$ cat src/rtl/clock_display_pkg.sv
// rtl/clock_display_pkg.sv - shared constants and types for the clock display scanner
// Purpose: segment patterns (bit0=a .. bit6=g), digit index type, field limits.
package clock_display_pkg;

  localparam logic [6:0] SEG_0     = 7'h3F;
  localparam logic [6:0] SEG_1     = 7'h06;
  localparam logic [6:0] SEG_2     = 7'h5B;
  localparam logic [6:0] SEG_3     = 7'h4F;
  localparam logic [6:0] SEG_4     = 7'h66;
  localparam logic [6:0] SEG_5     = 7'h6D;
  localparam logic [6:0] SEG_6     = 7'h7D;
  localparam logic [6:0] SEG_7     = 7'h07;
  localparam logic [6:0] SEG_8     = 7'h7F;
  localparam logic [6:0] SEG_9     = 7'h6F;
  localparam logic [6:0] SEG_BLANK = 7'h00;
  localparam logic [6:0] SEG_DASH  = 7'h40;

  // 0 = minutes ones, 1 = minutes tens, 2 = hours ones, 3 = hours tens
  typedef logic [1:0] digit_idx_t;

  localparam logic [4:0] HOURS_MAX   = 5'd23;
  localparam logic [5:0] MINUTES_MAX = 6'd59;

endpackage

$ cat src/rtl/seg7_encode.sv
// rtl/seg7_encode.sv - combinational decimal digit to 7-segment pattern
// Purpose: map a value 0-9 to its active-high segment pattern.
// Ports:
//   i_value  in  4  decimal digit (10-15 give a blank pattern)
//   o_seg    out 7  segments, bit0=a .. bit6=g
module seg7_encode
  import clock_display_pkg::*;
(
  input  logic [3:0] i_value,
  output logic [6:0] o_seg
);

  always_comb begin
    case (i_value)
      4'd0:    o_seg = SEG_0;
      4'd1:    o_seg = SEG_1;
      4'd2:    o_seg = SEG_2;
      4'd3:    o_seg = SEG_3;
      4'd4:    o_seg = SEG_4;
      4'd5:    o_seg = SEG_5;
      4'd6:    o_seg = SEG_6;
      4'd7:    o_seg = SEG_7;
      4'd8:    o_seg = SEG_8;
      4'd9:    o_seg = SEG_9;
      default: o_seg = SEG_BLANK;
    endcase
  end

endmodule

$ cat src/rtl/clock_display_scan.sv
// rtl/clock_display_scan.sv - multiplexed 4-digit HH:MM 7-segment display driver
// Purpose: scan hours/minutes onto a 4-digit display with colon, leading-zero
//   blank, dashes for out-of-range fields and alarm blinking.
// Ports:
//   i_clk          in  1  clock
//   i_rst          in  1  synchronous active-high reset
//   i_hours        in  5  binary hours (valid 0-23)
//   i_minutes      in  6  binary minutes (valid 0-59)
//   i_alarm        in  1  alarm active
//   i_en           in  1  display enable
//   o_seg          out 7  segments, bit0=a .. bit6=g
//   o_dp           out 1  decimal point, lit as the colon on digit 2
//   o_digit_sel    out 4  one-hot digit strobe (bit0 = minutes ones)
//   o_frame_tick   out 1  one-cycle pulse after each frame start
module clock_display_scan
  import clock_display_pkg::*;
#(
  parameter int SCAN_DIV     = 1024,
  parameter int BLINK_FRAMES = 64,
  parameter int COMMON_ANODE = 0
) (
  input  logic       i_clk,
  input  logic       i_rst,
  input  logic [4:0] i_hours,
  input  logic [5:0] i_minutes,
  input  logic       i_alarm,
  input  logic       i_en,
  output logic [6:0] o_seg,
  output logic       o_dp,
  output logic [3:0] o_digit_sel,
  output logic       o_frame_tick
);

  localparam int PW = $clog2(SCAN_DIV);
  localparam int FW = $clog2(2 * BLINK_FRAMES);
  localparam logic [PW-1:0] PRE_LAST = PW'(SCAN_DIV - 1);
  localparam logic [FW-1:0] FC_LAST  = FW'(2 * BLINK_FRAMES - 1);
  localparam logic [FW-1:0] FC_HALF  = FW'(BLINK_FRAMES);
  localparam logic          INV      = (COMMON_ANODE != 0);

  logic [PW-1:0] r_pre;
  digit_idx_t    r_idx;
  logic          r_first;  // set by reset; marks the first edge as a frame start
  logic [4:0]    r_snap_hours;
  logic [5:0]    r_snap_minutes;
  logic          r_snap_alarm;
  logic [FW-1:0] r_fc;
  logic [6:0]    r_seg;
  logic          r_dp;
  logic [3:0]    r_digit_sel;
  logic          r_frame_tick;

  logic       w_pre_last;
  logic       w_frame_start;
  logic       w_h_valid;
  logic       w_m_valid;
  logic [3:0] w_h_tens;
  logic [3:0] w_h_ones;
  logic [3:0] w_m_tens;
  logic [3:0] w_m_ones;
  logic [3:0] w_digit_val;
  logic [6:0] w_enc_seg;
  logic [6:0] w_seg;
  logic       w_dp;
  logic [3:0] w_sel;
  logic       w_active;

  assign w_pre_last    = (r_pre == PRE_LAST);
  assign w_frame_start = r_first | (w_pre_last & (r_idx == 2'd3));

  assign w_h_valid = (r_snap_hours <= HOURS_MAX);
  assign w_m_valid = (r_snap_minutes <= MINUTES_MAX);

  assign w_m_tens = 4'(r_snap_minutes / 6'd10);
  assign w_m_ones = 4'(r_snap_minutes % 6'd10);

  always_comb begin
    w_h_tens = 4'd0;
    w_h_ones = 4'(r_snap_hours);
    if (r_snap_hours >= 5'd20) begin
      w_h_tens = 4'd2;
      w_h_ones = 4'(r_snap_hours - 5'd20);
    end else if (r_snap_hours >= 5'd10) begin
      w_h_tens = 4'd1;
      w_h_ones = 4'(r_snap_hours - 5'd10);
    end
  end

  always_comb begin
    w_digit_val = w_m_ones;
    case (r_idx)
      2'd0: w_digit_val = w_m_ones;
      2'd1: w_digit_val = w_m_tens;
      2'd2: w_digit_val = w_h_ones;
      2'd3: w_digit_val = w_h_tens;
      default: w_digit_val = w_m_ones;
    endcase
  end

  seg7_encode u_encode (
    .i_value (w_digit_val),
    .o_seg   (w_enc_seg)
  );

  // Digit content before polarity; the held-off first edge keeps the display
  // dark until the snapshot holds real data.
  always_comb begin
    w_seg    = w_enc_seg;
    w_sel    = 4'b0001 << r_idx;
    w_dp     = (r_idx == 2'd2);
    w_active = i_en & ~r_first & ~(r_snap_alarm & (r_fc >= FC_HALF));
    if (r_idx[1] ? !w_h_valid : !w_m_valid) begin
      w_seg = SEG_DASH;
    end else if ((r_idx == 2'd3) && (w_h_tens == 4'd0)) begin
      w_seg = SEG_BLANK;
    end
    if (!w_active) begin
      w_seg = SEG_BLANK;
      w_sel = 4'b0000;
      w_dp  = 1'b0;
    end
  end

  always_ff @(posedge i_clk) begin
    if (i_rst) begin
      r_pre          <= '0;
      r_idx          <= '0;
      r_first        <= 1'b1;
      r_snap_hours   <= '0;
      r_snap_minutes <= '0;
      r_snap_alarm   <= 1'b0;
      r_fc           <= '0;
      r_seg          <= {7{INV}};
      r_dp           <= INV;
      r_digit_sel    <= {4{INV}};
      r_frame_tick   <= 1'b0;
    end else begin
      r_first <= 1'b0;
      // Scan counters hold on the first edge so digit 0 gets a full SCAN_DIV.
      if (!r_first) begin
        if (w_pre_last) begin
          r_pre <= '0;
          r_idx <= r_idx + 2'd1;
        end else begin
          r_pre <= r_pre + PW'(1);
        end
      end
      if (w_frame_start) begin
        r_snap_hours   <= i_hours;
        r_snap_minutes <= i_minutes;
        r_snap_alarm   <= i_alarm;
        // A fresh alarm starts at 0 so blinking opens with the lit phase.
        if (!i_alarm || !r_snap_alarm || (r_fc == FC_LAST)) begin
          r_fc <= '0;
        end else begin
          r_fc <= r_fc + FW'(1);
        end
      end
      r_frame_tick <= w_frame_start;
      r_seg        <= w_seg ^ {7{INV}};
      r_dp         <= w_dp ^ INV;
      r_digit_sel  <= w_sel ^ {4{INV}};
    end
  end

  assign o_seg        = r_seg;
  assign o_dp         = r_dp;
  assign o_digit_sel  = r_digit_sel;
  assign o_frame_tick = r_frame_tick;

endmodule

$ cat config.mk
export PLATFORM = asap7
export DESIGN_NAME = clock_display_scan
export DESIGN_NICKNAME = d
export VERILOG_FILES = /design/src/rtl/clock_display_pkg.sv /design/src/rtl/seg7_encode.sv /design/src/rtl/clock_display_scan.sv
export SDC_FILE = /design/constraint.sdc
export NUM_CORES = 1
export LEC_CHECK = 0
export CORE_MARGIN = 1
export CORE_UTILIZATION = 45
export CORNER = WC
export DETAILED_ROUTE_END_ITERATION = 8
export DONT_BUFFER_PORTS = 1
export GPL_TIMING_DRIVEN = 0
export HOLD_SLACK_MARGIN = 15.0
export PLACE_DENSITY = 0.59
export SLEW_MARGIN = 30
export SYNTH_ARGS = -nofsm -noshare
export SYNTH_HDL_FRONTEND = slang
export SYNTH_SLANG_ARGS = --single-unit
$ cat constraint.sdc
# times in ps, capacitances in fF
create_clock -name i_clk -period 684 [get_ports i_clk]
set_input_delay 68.4 -clock i_clk [delete_from_list [all_inputs] [get_ports i_clk]]
set_output_delay 68.4 -clock i_clk [all_outputs]
set_load 0.5 [all_outputs]
### After elaboration in Yosys (flattened, before gate mapping)

Memories as Yosys holds them, arrays and structs flattened.
Cells that the tools add are included.
W data, S select, Z words.

| storage, ports and cells | value |
|---|---|
| bits in registers | 45 |
| bits in read-only memories | 112 |
| input bits | 15 |
| output and inout bits | 13 |
| memories kept | 1 |

| operators by class | value |
|---|---|
| add/sub/neg operators | 5 |
| div/mod/pow operators | 2 |
| magnitude comparators | 5 |
| eq/ne operators | 5 |
| shift operators | 1 |
| mux-type cells | 11 |
| bitwise logic cells | 8 |
| reductions and logical operators | 12 |

Memories:

| memory | words | width | read ports | clocked after memory_dff | wr ports | line | source |
|---|---|---|---|---|---|---|---|
| (name not given) | 16 | 7 | 1 | 0 | 0 | seg7_encode.sv:14 | `case (i_value)` |

Operators by type and width:

| cell | count |
|---|---|
| $mux W7 | 3 |
| $pmux W4 S4 | 1 |
| $mux W4 | 3 |
| $add A10 B1 Y10 const B | 1 |
| $eq A10 B10 Y1 const B | 1 |
| $mux W10 | 1 |
| $add A7 B1 Y7 const B | 1 |
| $eq A7 B7 Y1 const B | 1 |
| $ge A7 B7 Y1 const B | 1 |
| $div A6 B4 Y6 const B | 1 |
| $le A6 B6 Y1 const B | 1 |
| $mod A6 B4 Y6 const B | 1 |
| $ge A5 B4 Y1 const B | 1 |
| $ge A5 B5 Y1 const B | 1 |
| $le A5 B5 Y1 const B | 1 |
| $and A1 B1 Y1 | 4 |
| $eq A2 B2 Y1 const B | 2 |
| $logic_not A1 Y1 | 4 |
| $logic_not A4 Y1 | 1 |
| $reduce_or A4 Y1 | 1 |
| $shl A1 B2 Y4 const A | 1 |
| $sub A4 B3 Y4 const B | 1 |
| $sub A4 B4 Y4 const B | 1 |
| $mux W1 | 3 |
| other kinds (9) | 12 |

### Logic depth before layout (Yosys ltp)

Gate-level depths: netlist of the first run.

| logic depth | value |
|---|---|
| depth after elaboration | 7 |
| depth in mapped cells | 10 |
| mapped depth without buffers | 7 |

### Modules after synthesis

Synthesis of the first run repeated with hierarchy kept, for this count alone.

| second synthesis, totals | value |
|---|---|
| cells, all modules | 299 |
| area, all modules | 36.960 um^2 |

By module, submodules not included:

| module | times used | cells an instance | area each (um^2) | sequential area each (um^2) |
|---|---|---|---|---|
| clock_display_scan | 1 | 272 | 34.380 | 13.122 |
| seg7_encode | 1 | 27 | 2.581 | 0.000 |

### Worst setup path before layout of the first run

Ideal clock, no wire load.

| timing path | value |
|---|---|
| path type | flip-flop to flip-flop |
| start point | register r_pre[2] |
| end point | register r_fc[4] |
| setup time | 27.3 ps |
| data arrival time | 461.3 ps |
| data required time | 656.7 ps |
| setup slack | 195.3 ps |
| stages on the path, launching flop included | 9 |
| clock period less this slack | 488.7 ps |
| cell sequence | DFFHQNx1 -> OR3x1 -> OR4x1 -> OA21x2 -> OR4x1 -> OR2x2 -> NAND2x1 -> OA211x2 -> BUFx3 |

| on the way | value |
|---|---|
| word-level cells in the longest chain between the ends | 3 |

RTL lines:

| element | line | source |
|---|---|---|
| start, declared | clock_display_scan.sv:41 | `logic [PW-1:0] r_pre;` |
| start signal, assigned | clock_display_scan.sv:145 | `r_pre <= r_pre + PW'(1);` |
| $eq A10 B10 Y1 | clock_display_scan.sv:68 | `assign w_pre_last = (r_pre == PRE_LAST);` |
| $and A1 B1 Y1 | clock_display_scan.sv:69 | `assign w_frame_start = r_first \| (w_pre_last & (r_idx == 2'd3));` |
| $or A1 B1 Y1 | clock_display_scan.sv:69 |  |
| end signal, assigned | clock_display_scan.sv:156 | `r_fc <= r_fc + FW'(1);` |
| end, declared | clock_display_scan.sv:47 | `logic [FW-1:0] r_fc;` |

Every way passes these cells.
A chain may end at the register's enable or synchronous reset.

### Worst setup path after layout of the first run

| timing path | value |
|---|---|
| start point | register r_snap_minutes[2] |
| end point | register r_seg[3] (netlist: o_seg[3]) |

| on the way | value |
|---|---|
| word-level cells in the longest chain between the ends | 4 |
| elaborated cells between the ends (all ways) | 8 |

RTL lines:

| element | line | source |
|---|---|---|
| start, declared | clock_display_scan.sv:45 | `logic [5:0] r_snap_minutes;` |
| start signal, assigned | clock_display_scan.sv:150 | `r_snap_minutes <= i_minutes;` |
| parallel branches: the longest is 4 deep, another holds $mem_v2 Z16 W7 | - |  |
| end signal, assigned | clock_display_scan.sv:133 | `r_seg <= {7{INV}};` |
| end signal, assigned | clock_display_scan.sv:160 | `r_seg <= w_seg ^ {7{INV}};` |
| end, declared | clock_display_scan.sv:48 | `logic [6:0] r_seg;` |

Parallel ways; which one is timed is not known.

==> metrics, run 1 <==
status complete, no violations; kind of cell with the highest combined delay on the critical path compound AO/OA/AOI/OAI gates; P per Cell Area 3030 nW/um^2; Seq pwr share 54.9%; path category of the worst min-delay check in2reg; M4 wire length 42 microns; share of Yosys cell area claimed by the top area cell type 36.1%; warnings from Yosys 1; number of failing hold endpoints at the final stage 0; M3 wirelength from detailed routing 234 microns; combinational group share of total power 21.5%; CTS Buf Count 5; DRC viols 0; width of the die 11.0 microns; maximum level of the CTS H-tree 2; Post-Synthesis Mean Instance Area 0.127 sq um; sequential cell area fraction in the yosys report 36.1%; Post-Route Setup TNS 0 ps; worst setup skew after layout 11.4 ps; antenna diode instance count 0; critical path peak fanout 7; required time worst endpoint 765 ps; detailed-route wire length per cell 1.51 microns; final cycle utilization of the critical path 76.2%; Worst Setup Path Type reg2reg; final weighted congestion in routability-driven placement 0.544; Final Slew Violations 0; Leakage Power 465 nW; maximum number of pins on one net before global-route repair 15; cell internal power dissipation 0.0851 mW; clock insertion delay at the later pin of the skew report 84 ps; final cell count without fillers 363; hpwl dp 421 microns; post-synthesis cell type count 32; actual slew at the worst max-slew pin 90.9 ps; kind of end point of the critical path register; longest individual stage delay on the worst path 123 ps; overall via count from detail_route 2250; CTS root buf BUFx2_ASAP7_75t_R; number of instances in the placed design 351; maximum VDD drop 0.895 mV; detailed-routing iteration count for the pre-antenna-repair pass 4; Die Y-Extent 11.0 microns; first-pass GRT wire length 920 microns; std cell rows 32; flops & latches, synth 45; Synth area leaders DFFHQNx1_ASAP7_75t_R, OA211x2_ASAP7_75t_R, NAND2x1_ASAP7_75t_R; clock network fraction of design power 23.5%; Num Clock Sinks 45; number of gates resized after CTS 0; signed area change from the synthesized netlist to the final layout 7.63%; arrival time reported for the critical path endpoint 603 ps; cell count after synthesis 287; switching share of total power 27.7%; Total Nets Final 313; clock tree from TritonCTS built; Min Hold Slack 25.3 ps; core area 77.0 sq um; minimum clock period 521 ps; setup repair after global routing missed its margin false; maximum achievable frequency 1.92 GHz; Vias/cell 6.20; slowest library cell on the worst path DFFHQNx1_ASAP7_75t_R; Top cell by count, worst path OA211x2_ASAP7_75t_R; share of cells above drive strength 1 41.5%; number of buffers and inverters on the critical path 2; setup violation total in the final timing report 0; remaining number of nets flagged by the antenna check after routing 0; via count of the first global-routing pass 2087; ports placed on the boundary 28; Syn Nets 302; effective utilization at floorplan 47.2%; Clock Path Buffers 2; mapped cell area 36.3 sq um; Detailed Route Iter0 Violations 62; full die area 121 sq um; GRT Residual Overflow 0; number of violations of the max-capacitance limit 0; M2 Routed Length 253 microns; Total GRT Usage 5.74%; total wire length after detailed routing 549 microns; clock edge transition at the registers on the reported setup and hold paths 66 ps; number of buffers added on ports 0; biggest area consumer among synthesized cells DFFHQNx1_ASAP7_75t_R; normalized max-slew margin 71.6%; series of cell instances along the critical path INVx1 -> OA211x2 -> OAI21x1 -> AO21x1 -> AND3x1 -> XNOR2x2 -> OA211x2 -> BUFx3; Net Switching 0.0328 mW; startpoint types register
synth_stat cells:
| cell type | number |
|---|---|
| XOR2x2_ASAP7_75t_R | 3 |
| DFFHQNx1_ASAP7_75t_R | 45 |
| INVx2_ASAP7_75t_R | 1 |
| NAND2x1_ASAP7_75t_R | 26 |
| AO31x2_ASAP7_75t_R | 1 |
| OA211x2_ASAP7_75t_R | 22 |
| BUFx6f_ASAP7_75t_R | 3 |
| AND2x2_ASAP7_75t_R | 18 |
| OR5x1_ASAP7_75t_R | 1 |
| OA31x2_ASAP7_75t_R | 2 |
| BUFx2_ASAP7_75t_R | 23 |
| NOR3x1_ASAP7_75t_R | 1 |
| INVx1_ASAP7_75t_R | 28 |
| OA21x2_ASAP7_75t_R | 17 |
| BUFx3_ASAP7_75t_R | 5 |
| MAJx2_ASAP7_75t_R | 2 |
| AOI221x1_ASAP7_75t_R | 2 |
| AO21x1_ASAP7_75t_R | 4 |
| OR3x1_ASAP7_75t_R | 13 |
| AO221x1_ASAP7_75t_R | 5 |
| NOR2x1_ASAP7_75t_R | 4 |
| OAI21x1_ASAP7_75t_R | 10 |
| XNOR2x2_ASAP7_75t_R | 5 |
| AO32x1_ASAP7_75t_R | 1 |
| BUFx4f_ASAP7_75t_R | 3 |
| AOI21x1_ASAP7_75t_R | 3 |
| NAND3x1_ASAP7_75t_R | 2 |
| AND4x1_ASAP7_75t_R | 5 |
| OA22x2_ASAP7_75t_R | 1 |
| OR4x1_ASAP7_75t_R | 6 |
| AND3x1_ASAP7_75t_R | 19 |
| OR2x2_ASAP7_75t_R | 6 |
power by group through the flow:
stage / Sequential [mW] / Clock, mW / Combinational (mW)
floorplan: 0.0674 / 0 / 0.0233
global placement: 0.0676 / 0 / 0.0252
detailed placement: 0.0676 / 0 / 0.0253
CTS: 0.0651 / 0.0289 / 0.0256
global route: 0.0653 / 0.0306 / 0.0270
finish: 0.0650 / 0.0279 / 0.0255
per-layer routing:
| layer | share of wire (%) | track usage (%) |
|---|---|---|
| M2 | 46 | 13.8 |
| M3 | 43 | 10.1 |
| M4 | 7.7 | 2.48 |
| M5 | 3.1 | 1.82 |
| M6 | 0 | 0 |
| M7 | 0 | 0 |
placed cells by master, fill, tap and decap left out, types with 3 or more instances in the layout:
master,Yosys,routed
DFFHQNx1_ASAP7_75t_R,45,45
OR3x1_ASAP7_75t_R,13,13
OR4x1_ASAP7_75t_R,6,6
AND3x1_ASAP7_75t_R,19,19
AO221x1_ASAP7_75t_R,5,5
BUFx4f_ASAP7_75t_R,3,3
AO21x1_ASAP7_75t_R,4,4
NAND2x1_ASAP7_75t_R,26,26
BUFx3_ASAP7_75t_R,5,5
AOI21x1_ASAP7_75t_R,3,3
OA21x2_ASAP7_75t_R,17,17
XNOR2x2_ASAP7_75t_R,5,5
AND2x2_ASAP7_75t_R,18,18
NOR2x1_ASAP7_75t_R,4,4
OAI21x1_ASAP7_75t_R,10,10
OR2x2_ASAP7_75t_R,6,6
OA211x2_ASAP7_75t_R,22,22
AND4x1_ASAP7_75t_R,5,5
INVx1_ASAP7_75t_R,28,28
BUFx2_ASAP7_75t_R,23,33
XOR2x2_ASAP7_75t_R,3,3
BUFx6f_ASAP7_75t_R,3,3
kinds of logic after synthesis:
logic type                 after synthesis  share of synthesized area, %
and+or+nand+nor                        101                          25.4
DFF                                     45                          36.1
AOI/OAI and AO/OA                       68                          22.7
buffers and inverters                   63                          11.5
xor gates and xnor gates                 8                          3.53
adders and majority gates                2                         0.722
worst paths after layout:
check	start	endpoint	slack (ps)	depth (start not counted)
max	r_snap_minutes[2]	o_seg[3]	163	8
max reg2reg	r_snap_minutes[2]	o_seg[3]	163	8
min reg2reg	r_fc[6]	r_fc[6]	87	1
min	i_hours[1]	r_snap_hours[1]	25	2
flip-flops by register name (all words and copies together) (netlist names):
name	cells
r_pre	10
o_seg	7
r_fc	7
r_snap_minutes	6
r_snap_hours	5
o_digit_sel	4
r_idx	2
o_dp	1
o_frame_tick	1
r_first	1
r_snap_alarm	1
cell type report:
type / instances / area [sq um]
Clock inverter: 2 / 0.175
Timing Repair Buffer: 4 / 0.292
Tap cell: 64 / 1.87
Clock buffer: 6 / 0.437
Sequential cell: 45 / 13.1
Buffer: 34 / 2.90
Inverter: 29 / 1.28
Multi-Input combinational cell: 179 / 19.0
Fill cell: 429 / 37.9
repair_timing:
item / CTS / global route
hold buffers: 3 / 1
setup buffers: 0 / 0
endpoints found under the hold margin: 2 / 1
worst reg2reg max path: stages, from the launching register on:
cell	delay (ps)
DFFHQNx1_ASAP7_75t_R	123
INVx1_ASAP7_75t_R	46
OA211x2_ASAP7_75t_R	70
OAI21x1_ASAP7_75t_R	31
AO21x1_ASAP7_75t_R	51
AND3x1_ASAP7_75t_R	62
XNOR2x2_ASAP7_75t_R	62
OA211x2_ASAP7_75t_R	48
BUFx3_ASAP7_75t_R	28
through the flow:
stage                     setup WS, ps  power (mW)  utilization (%)  instance area [sq um]
final                              163       0.118             50.8                   39.1
after global placement             175      0.0928             49.6                   38.2
after CTS                          163       0.120             50.7                   39.0
after floorplan                    195      0.0907                -                   36.3
after detailed placement           173      0.0929             49.6                   38.2
after global routing               148       0.123             50.8                   39.1
No activity file was read; power rests on OpenSTA's default activity.
==> inputs of run 2 (changes only) <==
clock period = 530 ps   (was 684 ps; I/O delays follow)
==> metrics, run 2 (synthesis gave the netlist of run 1 again) <==
minimum clock period 517 ps (was 521 ps); number of violations of the max-capacitance limit 0 (unchanged); signed area change from the synthesized netlist to the final layout 11.0% (was 7.63%); std cell rows 32 (unchanged); maximum VDD drop 1.16 mV (was 0.895 mV); DRC viols 0 (unchanged); full die area 121 sq um (unchanged); worst setup skew after layout 10.1 ps (was 11.4 ps); M3 wirelength from detailed routing 251 microns (was 234 microns); Final Slew Violations 0 (unchanged); register area 13.1 sq um (unchanged); number of flip-flops under the largest register name 10 (unchanged); post-route core utilization 52.4% (was 50.8%); setup repair after global routing missed its margin false (unchanged); final cell count without fillers 380 (was 363); actual slew at the worst max-slew pin 82.1 ps (was 90.9 ps); normalized max-slew margin 74.3% (was 71.6%); Post-Route Setup TNS 0 ps (unchanged); clock tree from TritonCTS built (unchanged); first-pass GRT wire length 950 microns (was 920 microns); width of the die 11.0 microns (unchanged); Total Nets Final 330 (was 313); number of gates resized after CTS 0 (unchanged); register with the most flip-flops r_pre (unchanged); number of instances in the placed design 351 (unchanged); hpwl dp 421 microns (unchanged); final cycle utilization of the critical path 97.5% (was 76.2%); placed standard-cell area 38.2 sq um (unchanged); PnR Total Power 0.155 mW (was 0.118 mW); final weighted congestion in routability-driven placement 0.544 (unchanged); number of failing hold endpoints at the final stage 0 (unchanged); ports placed on the boundary 28 (unchanged); least setup slack across all paths after layout 13.1 ps (was 163 ps); startpoint types register (unchanged); setup violation total in the final timing report 0 (unchanged); CTS Buf Count 5 (unchanged); GRT Residual Overflow 0 (unchanged); Worst Setup Path Type reg2reg (unchanged); via count of the first global-routing pass 2201 (was 2087); most common library cell in the layout ignoring fill and taps BUFx2_ASAP7_75t_R (was DFFHQNx1_ASAP7_75t_R); overall via count from detail_route 2356 (was 2250); P per Cell Area 3830 nW/um^2 (was 3030 nW/um^2); CTS root buf BUFx2_ASAP7_75t_R (unchanged); Fillers 431 (was 429); maximum achievable frequency 1.93 GHz (was 1.92 GHz); arrival time reported for the critical path endpoint 582 ps (was 603 ps); Min Hold Slack 24.1 ps (was 25.3 ps); Die Y-Extent 11.0 microns (unchanged); Num Clock Sinks 45 (unchanged); clock edge transition at the registers on the reported setup and hold paths 65 ps (was 66 ps); Leakage Power 482 nW (was 465 nW); share of cells above drive strength 1 44.6% (was 41.5%); Vias/cell 6.20 (about the same); commonest non-fill, non-tap cells in the layout BUFx2_ASAP7_75t_R, DFFHQNx1_ASAP7_75t_R, INVx1_ASAP7_75t_R (was DFFHQNx1_ASAP7_75t_R, BUFx2_ASAP7_75t_R, INVx1_ASAP7_75t_R); remaining number of nets flagged by the antenna check after routing 0 (unchanged); post-route cell area 40.3 sq um (was 39.1 sq um); kind of end point of the critical path register (unchanged); maximum number of pins on one net before global-route repair 15 (unchanged); number of buffers added on ports 0 (unchanged); core area 77.0 sq um (unchanged); maximum level of the CTS H-tree 2 (unchanged); M2 Routed Length 260 microns (was 253 microns); clock insertion delay at the later pin of the skew report 83 ps (was 84 ps); Total GRT Usage 5.88% (was 5.74%); DP Worst Slack 19.0 ps (was 173 ps); area of combinational cells with multiple inputs 19.0 sq um (unchanged); status complete, no violations (unchanged); path category of the worst min-delay check in2reg (unchanged); total wire length after detailed routing 564 microns (was 549 microns); required time worst endpoint 595 ps (was 765 ps); M4 wire length 39 microns (was 42 microns); Detailed Route Iter0 Violations 66 (was 62); detailed-routing iteration count for the pre-antenna-repair pass 3 (was 4); critical path peak fanout 6 (was 7); effective utilization at floorplan 47.2% (unchanged); Clock Path Buffers 2 (unchanged); antenna diode instance count 0 (unchanged); detailed-route wire length per cell 1.48 microns (was 1.51 microns)
## run 2: cell count changes in the layout (fill, tap and decap cells not counted), sizes merged
cell / before / now
BUF: 44 / 61
## run 2: final cells by class
| cell class | instances | area share (%) |
|---|---|---|
| clock buffer | 6 | 1.08 |
| timing repair buffer | 21 | 3.79 |
| inverter | 29 | 3.18 |
| multi-input combinational | 179 | 47.2 |
| tap | 64 | 4.63 |
| clock inverter | 2 | 0.434 |
| sequential | 45 | 32.5 |
| buffer | 34 | 7.19 |
## run 2: critical path, stage by stage (launching register included)
cell,delay [ps]
DFFHQNx1_ASAP7_75t_R,112
OR3x1_ASAP7_75t_R,66
OR4x1_ASAP7_75t_R,71
OA21x2_ASAP7_75t_R,51
OR4x1_ASAP7_75t_R,72
OR2x2_ASAP7_75t_R,45
NAND2x1_ASAP7_75t_R,15
OA211x2_ASAP7_75t_R,40
BUFx3_ASAP7_75t_R,25
## run 2: path summary, 6_finish.rpt
| kind | start | endpoint | slack, ps | depth (start not counted) |
|---|---|---|---|---|
| setup / recovery | r_pre[2] | r_fc[4] | 13 | 8 |
| hold / removal | i_alarm | r_fc[5] | 24 | 3 |
| setup reg to reg | r_pre[2] | r_fc[4] | 13 | 8 |
| hold reg to reg | r_fc[6] | r_fc[6] | 86 | 1 |
## run 2: metal layers
| metal | part of all wire [%] | GRT usage, % | vias to the layer above |
|---|---|---|---|
| M1 | - | - | 1025 |
| M2 | 46 | 13.9 | 1236 |
| M3 | 45 | 11.0 | 84 |
| M4 | 6.9 | 2.25 | 11 |
| M5 | 2.1 | 1.54 | 0 |
| M6 | 0 | 0 | 0 |
| M7 | 0 | 0 | - |
## run 2: repair_timing
item	CTS	global route
setup endpoints to repair	0	1
endpoints found under the hold margin	19	0
hold buffers	18	0
setup buffers	0	3
## run 2: report_power, final
group | switching, mW | total (mW) | internal (mW)
Sequential | 0.00196 | 0.0838 | 0.0818
Combinational | 0.0157 | 0.0347 | 0.0186
Clock | 0.0252 | 0.0360 | 0.0108
Total | 0.0428 | 0.155 | 0.111
==> inputs of run 3 (changes only) <==
CORE_MARGIN = 2.5   (was 1)
MAX_ROUTING_LAYER = M5   (was unset)
==> metrics, run 3 (synthesis gave the netlist of run 1 again) <==
final cycle utilization of the critical path 97.9% (was 97.5%); std cell rows 32 (unchanged); clock insertion delay at the later pin of the skew report 84 ps (was 83 ps); path category of the worst min-delay check in2reg (unchanged); P per Cell Area 3800 nW/um^2 (was 3830 nW/um^2); CTS root buf BUFx2_ASAP7_75t_R (unchanged); worst setup skew after layout 10.7 ps (was 10.1 ps); Total GRT Usage 5.13% (was 5.88%); overall via count from detail_route 2328 (was 2356); maximum level of the CTS H-tree 2 (unchanged); ports placed on the boundary 28 (unchanged); Post-Route Setup TNS 0 ps (unchanged); reg2reg path depth 8 (unchanged); startpoint types register (unchanged); post-route cell area 40.5 sq um (was 40.3 sq um); Total Nets Final 333 (was 330); effective utilization at floorplan 47.2% (unchanged); GRT Residual Overflow 0 (unchanged); number of failing hold endpoints at the final stage 0 (unchanged); Leakage Power 485 nW (was 482 nW); antenna diode instance count 0 (unchanged); arrival time reported for the critical path endpoint 601 ps (was 582 ps); number of violations of the max-capacitance limit 0 (unchanged); Vias/cell 6.09 (was 6.20); total wire length after detailed routing 618 microns (was 564 microns); worst setup slack for register-to-register paths 11 ps (was 13 ps); detailed-routing iteration count for the pre-antenna-repair pass 3 (unchanged); register area 13.1 sq um (unchanged); area of combinational cells with multiple inputs 19.0 sq um (unchanged); maximum number of pins on one net before global-route repair 15 (unchanged); setup repair after global routing missed its margin false (unchanged); signed area change from the synthesized netlist to the final layout 11.5% (was 11.0%); setup violation total in the final timing report 0 (unchanged); first-pass GRT wire length 1.03 mm (was 950 microns); FF-to-FF End o_seg[3] (was r_fc[4]); final weighted congestion in routability-driven placement 0.551 (was 0.544); full die area 196 sq um (was 121 sq um); required time worst endpoint 612 ps (was 595 ps); DRC viols 0 (unchanged); clock tree from TritonCTS built (unchanged); status complete, no violations (unchanged); width of the die 14.0 microns (was 11.0 microns); longest individual stage delay on the worst path 116 ps (was 112 ps); Worst Setup Path Type reg2reg (unchanged); Die Y-Extent 14.0 microns (was 11.0 microns); most common library cell in the layout ignoring fill and taps BUFx2_ASAP7_75t_R (unchanged); Final Slew Violations 0 (unchanged); series of cell instances along the critical path BUFx3 -> OA211x2 -> OAI21x1 -> AO21x1 -> AND3x1 -> XNOR2x2 -> OA211x2 -> BUFx3 (was OR3x1 -> OR4x1 -> OA21x2 -> OR4x1 -> OR2x2 -> NAND2x1 -> OA211x2 -> BUFx3); commonest non-fill, non-tap cells in the layout BUFx2_ASAP7_75t_R, DFFHQNx1_ASAP7_75t_R, INVx1_ASAP7_75t_R (unchanged); Setup crit start r_snap_minutes[5] (was r_pre[2]); remaining number of nets flagged by the antenna check after routing 0 (unchanged); placed standard-cell area 38.2 sq um (unchanged); Clock Path Buffers 2 (unchanged); Num Clock Sinks 45 (unchanged); clock edge transition at the registers on the reported setup and hold paths 66 ps (was 65 ps); via count of the first global-routing pass 2171 (was 2201); critical path endpoint o_seg[3] (was r_fc[4]); normalized max-slew margin 74.3% (about the same); r2r startpoint r_snap_minutes[5] (was r_pre[2]); minimum clock period 519 ps (was 517 ps); CTS Buf Count 5 (unchanged); Fillers 434 (was 431); number of buffers added on ports 0 (unchanged); core area 77.0 sq um (unchanged); actual slew at the worst max-slew pin 82.1 ps (about the same); share of cells above drive strength 1 45.0% (was 44.6%); Detailed Route Iter0 Violations 76 (was 66); kind of end point of the critical path register (unchanged); hpwl dp 462 microns (was 421 microns); critical path peak fanout 10 (was 6); register with the most flip-flops r_pre (unchanged); detailed-route wire length per cell 1.62 microns (was 1.48 microns); slowest library cell on the worst path DFFHQNx1_ASAP7_75t_R (unchanged); maximum achievable frequency 1.93 GHz (about the same); maximum VDD drop 1.32 mV (was 1.16 mV); number of flip-flops under the largest register name 10 (unchanged)
[run 3: cell types whose count changed in the layout (fill, tap and decap cells not counted)]
cell               previous run  this run
INVx6_ASAP7_75t_R             0         1
BUFx2_ASAP7_75t_R            50        52
INVx5_ASAP7_75t_R             1         0
[run 3: per-layer routing]
metal | part of all wire, % | wire, microns | track usage, % | vias up
M7 | 0 | 0 | - | -
M6 | 0 | 0 | - | 0
M5 | 2.9 | 18 | 1.24 | 0
M4 | 8.9 | 55 | 1.96 | 11
M3 | 42 | 257 | 6.79 | 85
M2 | 46 | 286 | 9.34 | 1202
M1 | - | - | - | 1030
[run 3: what timing repair did]
| action | in CTS | in global routing |
|---|---|---|
| setup buffers | 0 | 7 |
| setup endpoints to repair | 0 | 3 |
| hold endpoints to repair | 19 | 0 |
| hold buffers | 17 | 0 |
| resized for setup | 0 | 0 |
[run 3: power by group]
part	switching, mW	leakage, nW	internal, mW
sequential	0.00183	120	0.0818
combinational	0.0160	358	0.0189
clock	0.0255	7.90	0.00951
total	0.0433	485	0.110
[run 3: critical path: cells and delay by family (launching register included)]
| family | cells | cell delay (ps) |
|---|---|---|
| AOI/OAI and AO/OA | 4 | 192 |
| DFF | 1 | 116 |
| buffers and inverters | 2 | 85 |
| xor gates and xnor gates | 1 | 62 |
| and+or+nand+nor | 1 | 61 |
[run 3: cell type report]
type | instances | share of cell area (%)
timing repair buffer | 24 | 4.32
inverter | 29 | 3.17
clock buffer | 5 | 0.900
buffer | 34 | 7.16
multi-input combinational | 179 | 47.0
clock inverter | 2 | 0.468
sequential | 45 | 32.4
tap | 64 | 4.61
[run 3: per-stage QoR]
| step | power, mW | worst slack [ps] | cells | hold WS, ps | util [%] |
|---|---|---|---|---|---|
| 6_report | 0.154 | 10.9 | 382 | 22.9 | 52.6 |
| 5_1_grt | 0.160 | 0.386 | 382 | 16.7 | 52.6 |
| 4_1_cts | 0.155 | 8.83 | 375 | 19.9 | 52.0 |
| 3_5_place_dp | 0.120 | 20.6 | 351 | 37.3 | 49.6 |
| 3_3_place_gp | 0.120 | 20.0 | 351 | 37.3 | 49.6 |
| 2_1_floorplan | 0.117 | 41.3 | 287 | 37.0 | - |
[run 3: worst min-delay path by stage]
stage | start | endpoint | cells past startpoint
floorplan | i_rst | r_first | 0
global placement | i_rst | r_first | 0
detailed placement | i_rst | r_first | 0
CTS | i_alarm | r_fc[3] | 3
global route | i_alarm | r_fc[5] | 3
finish | i_alarm | r_fc[5] | 3
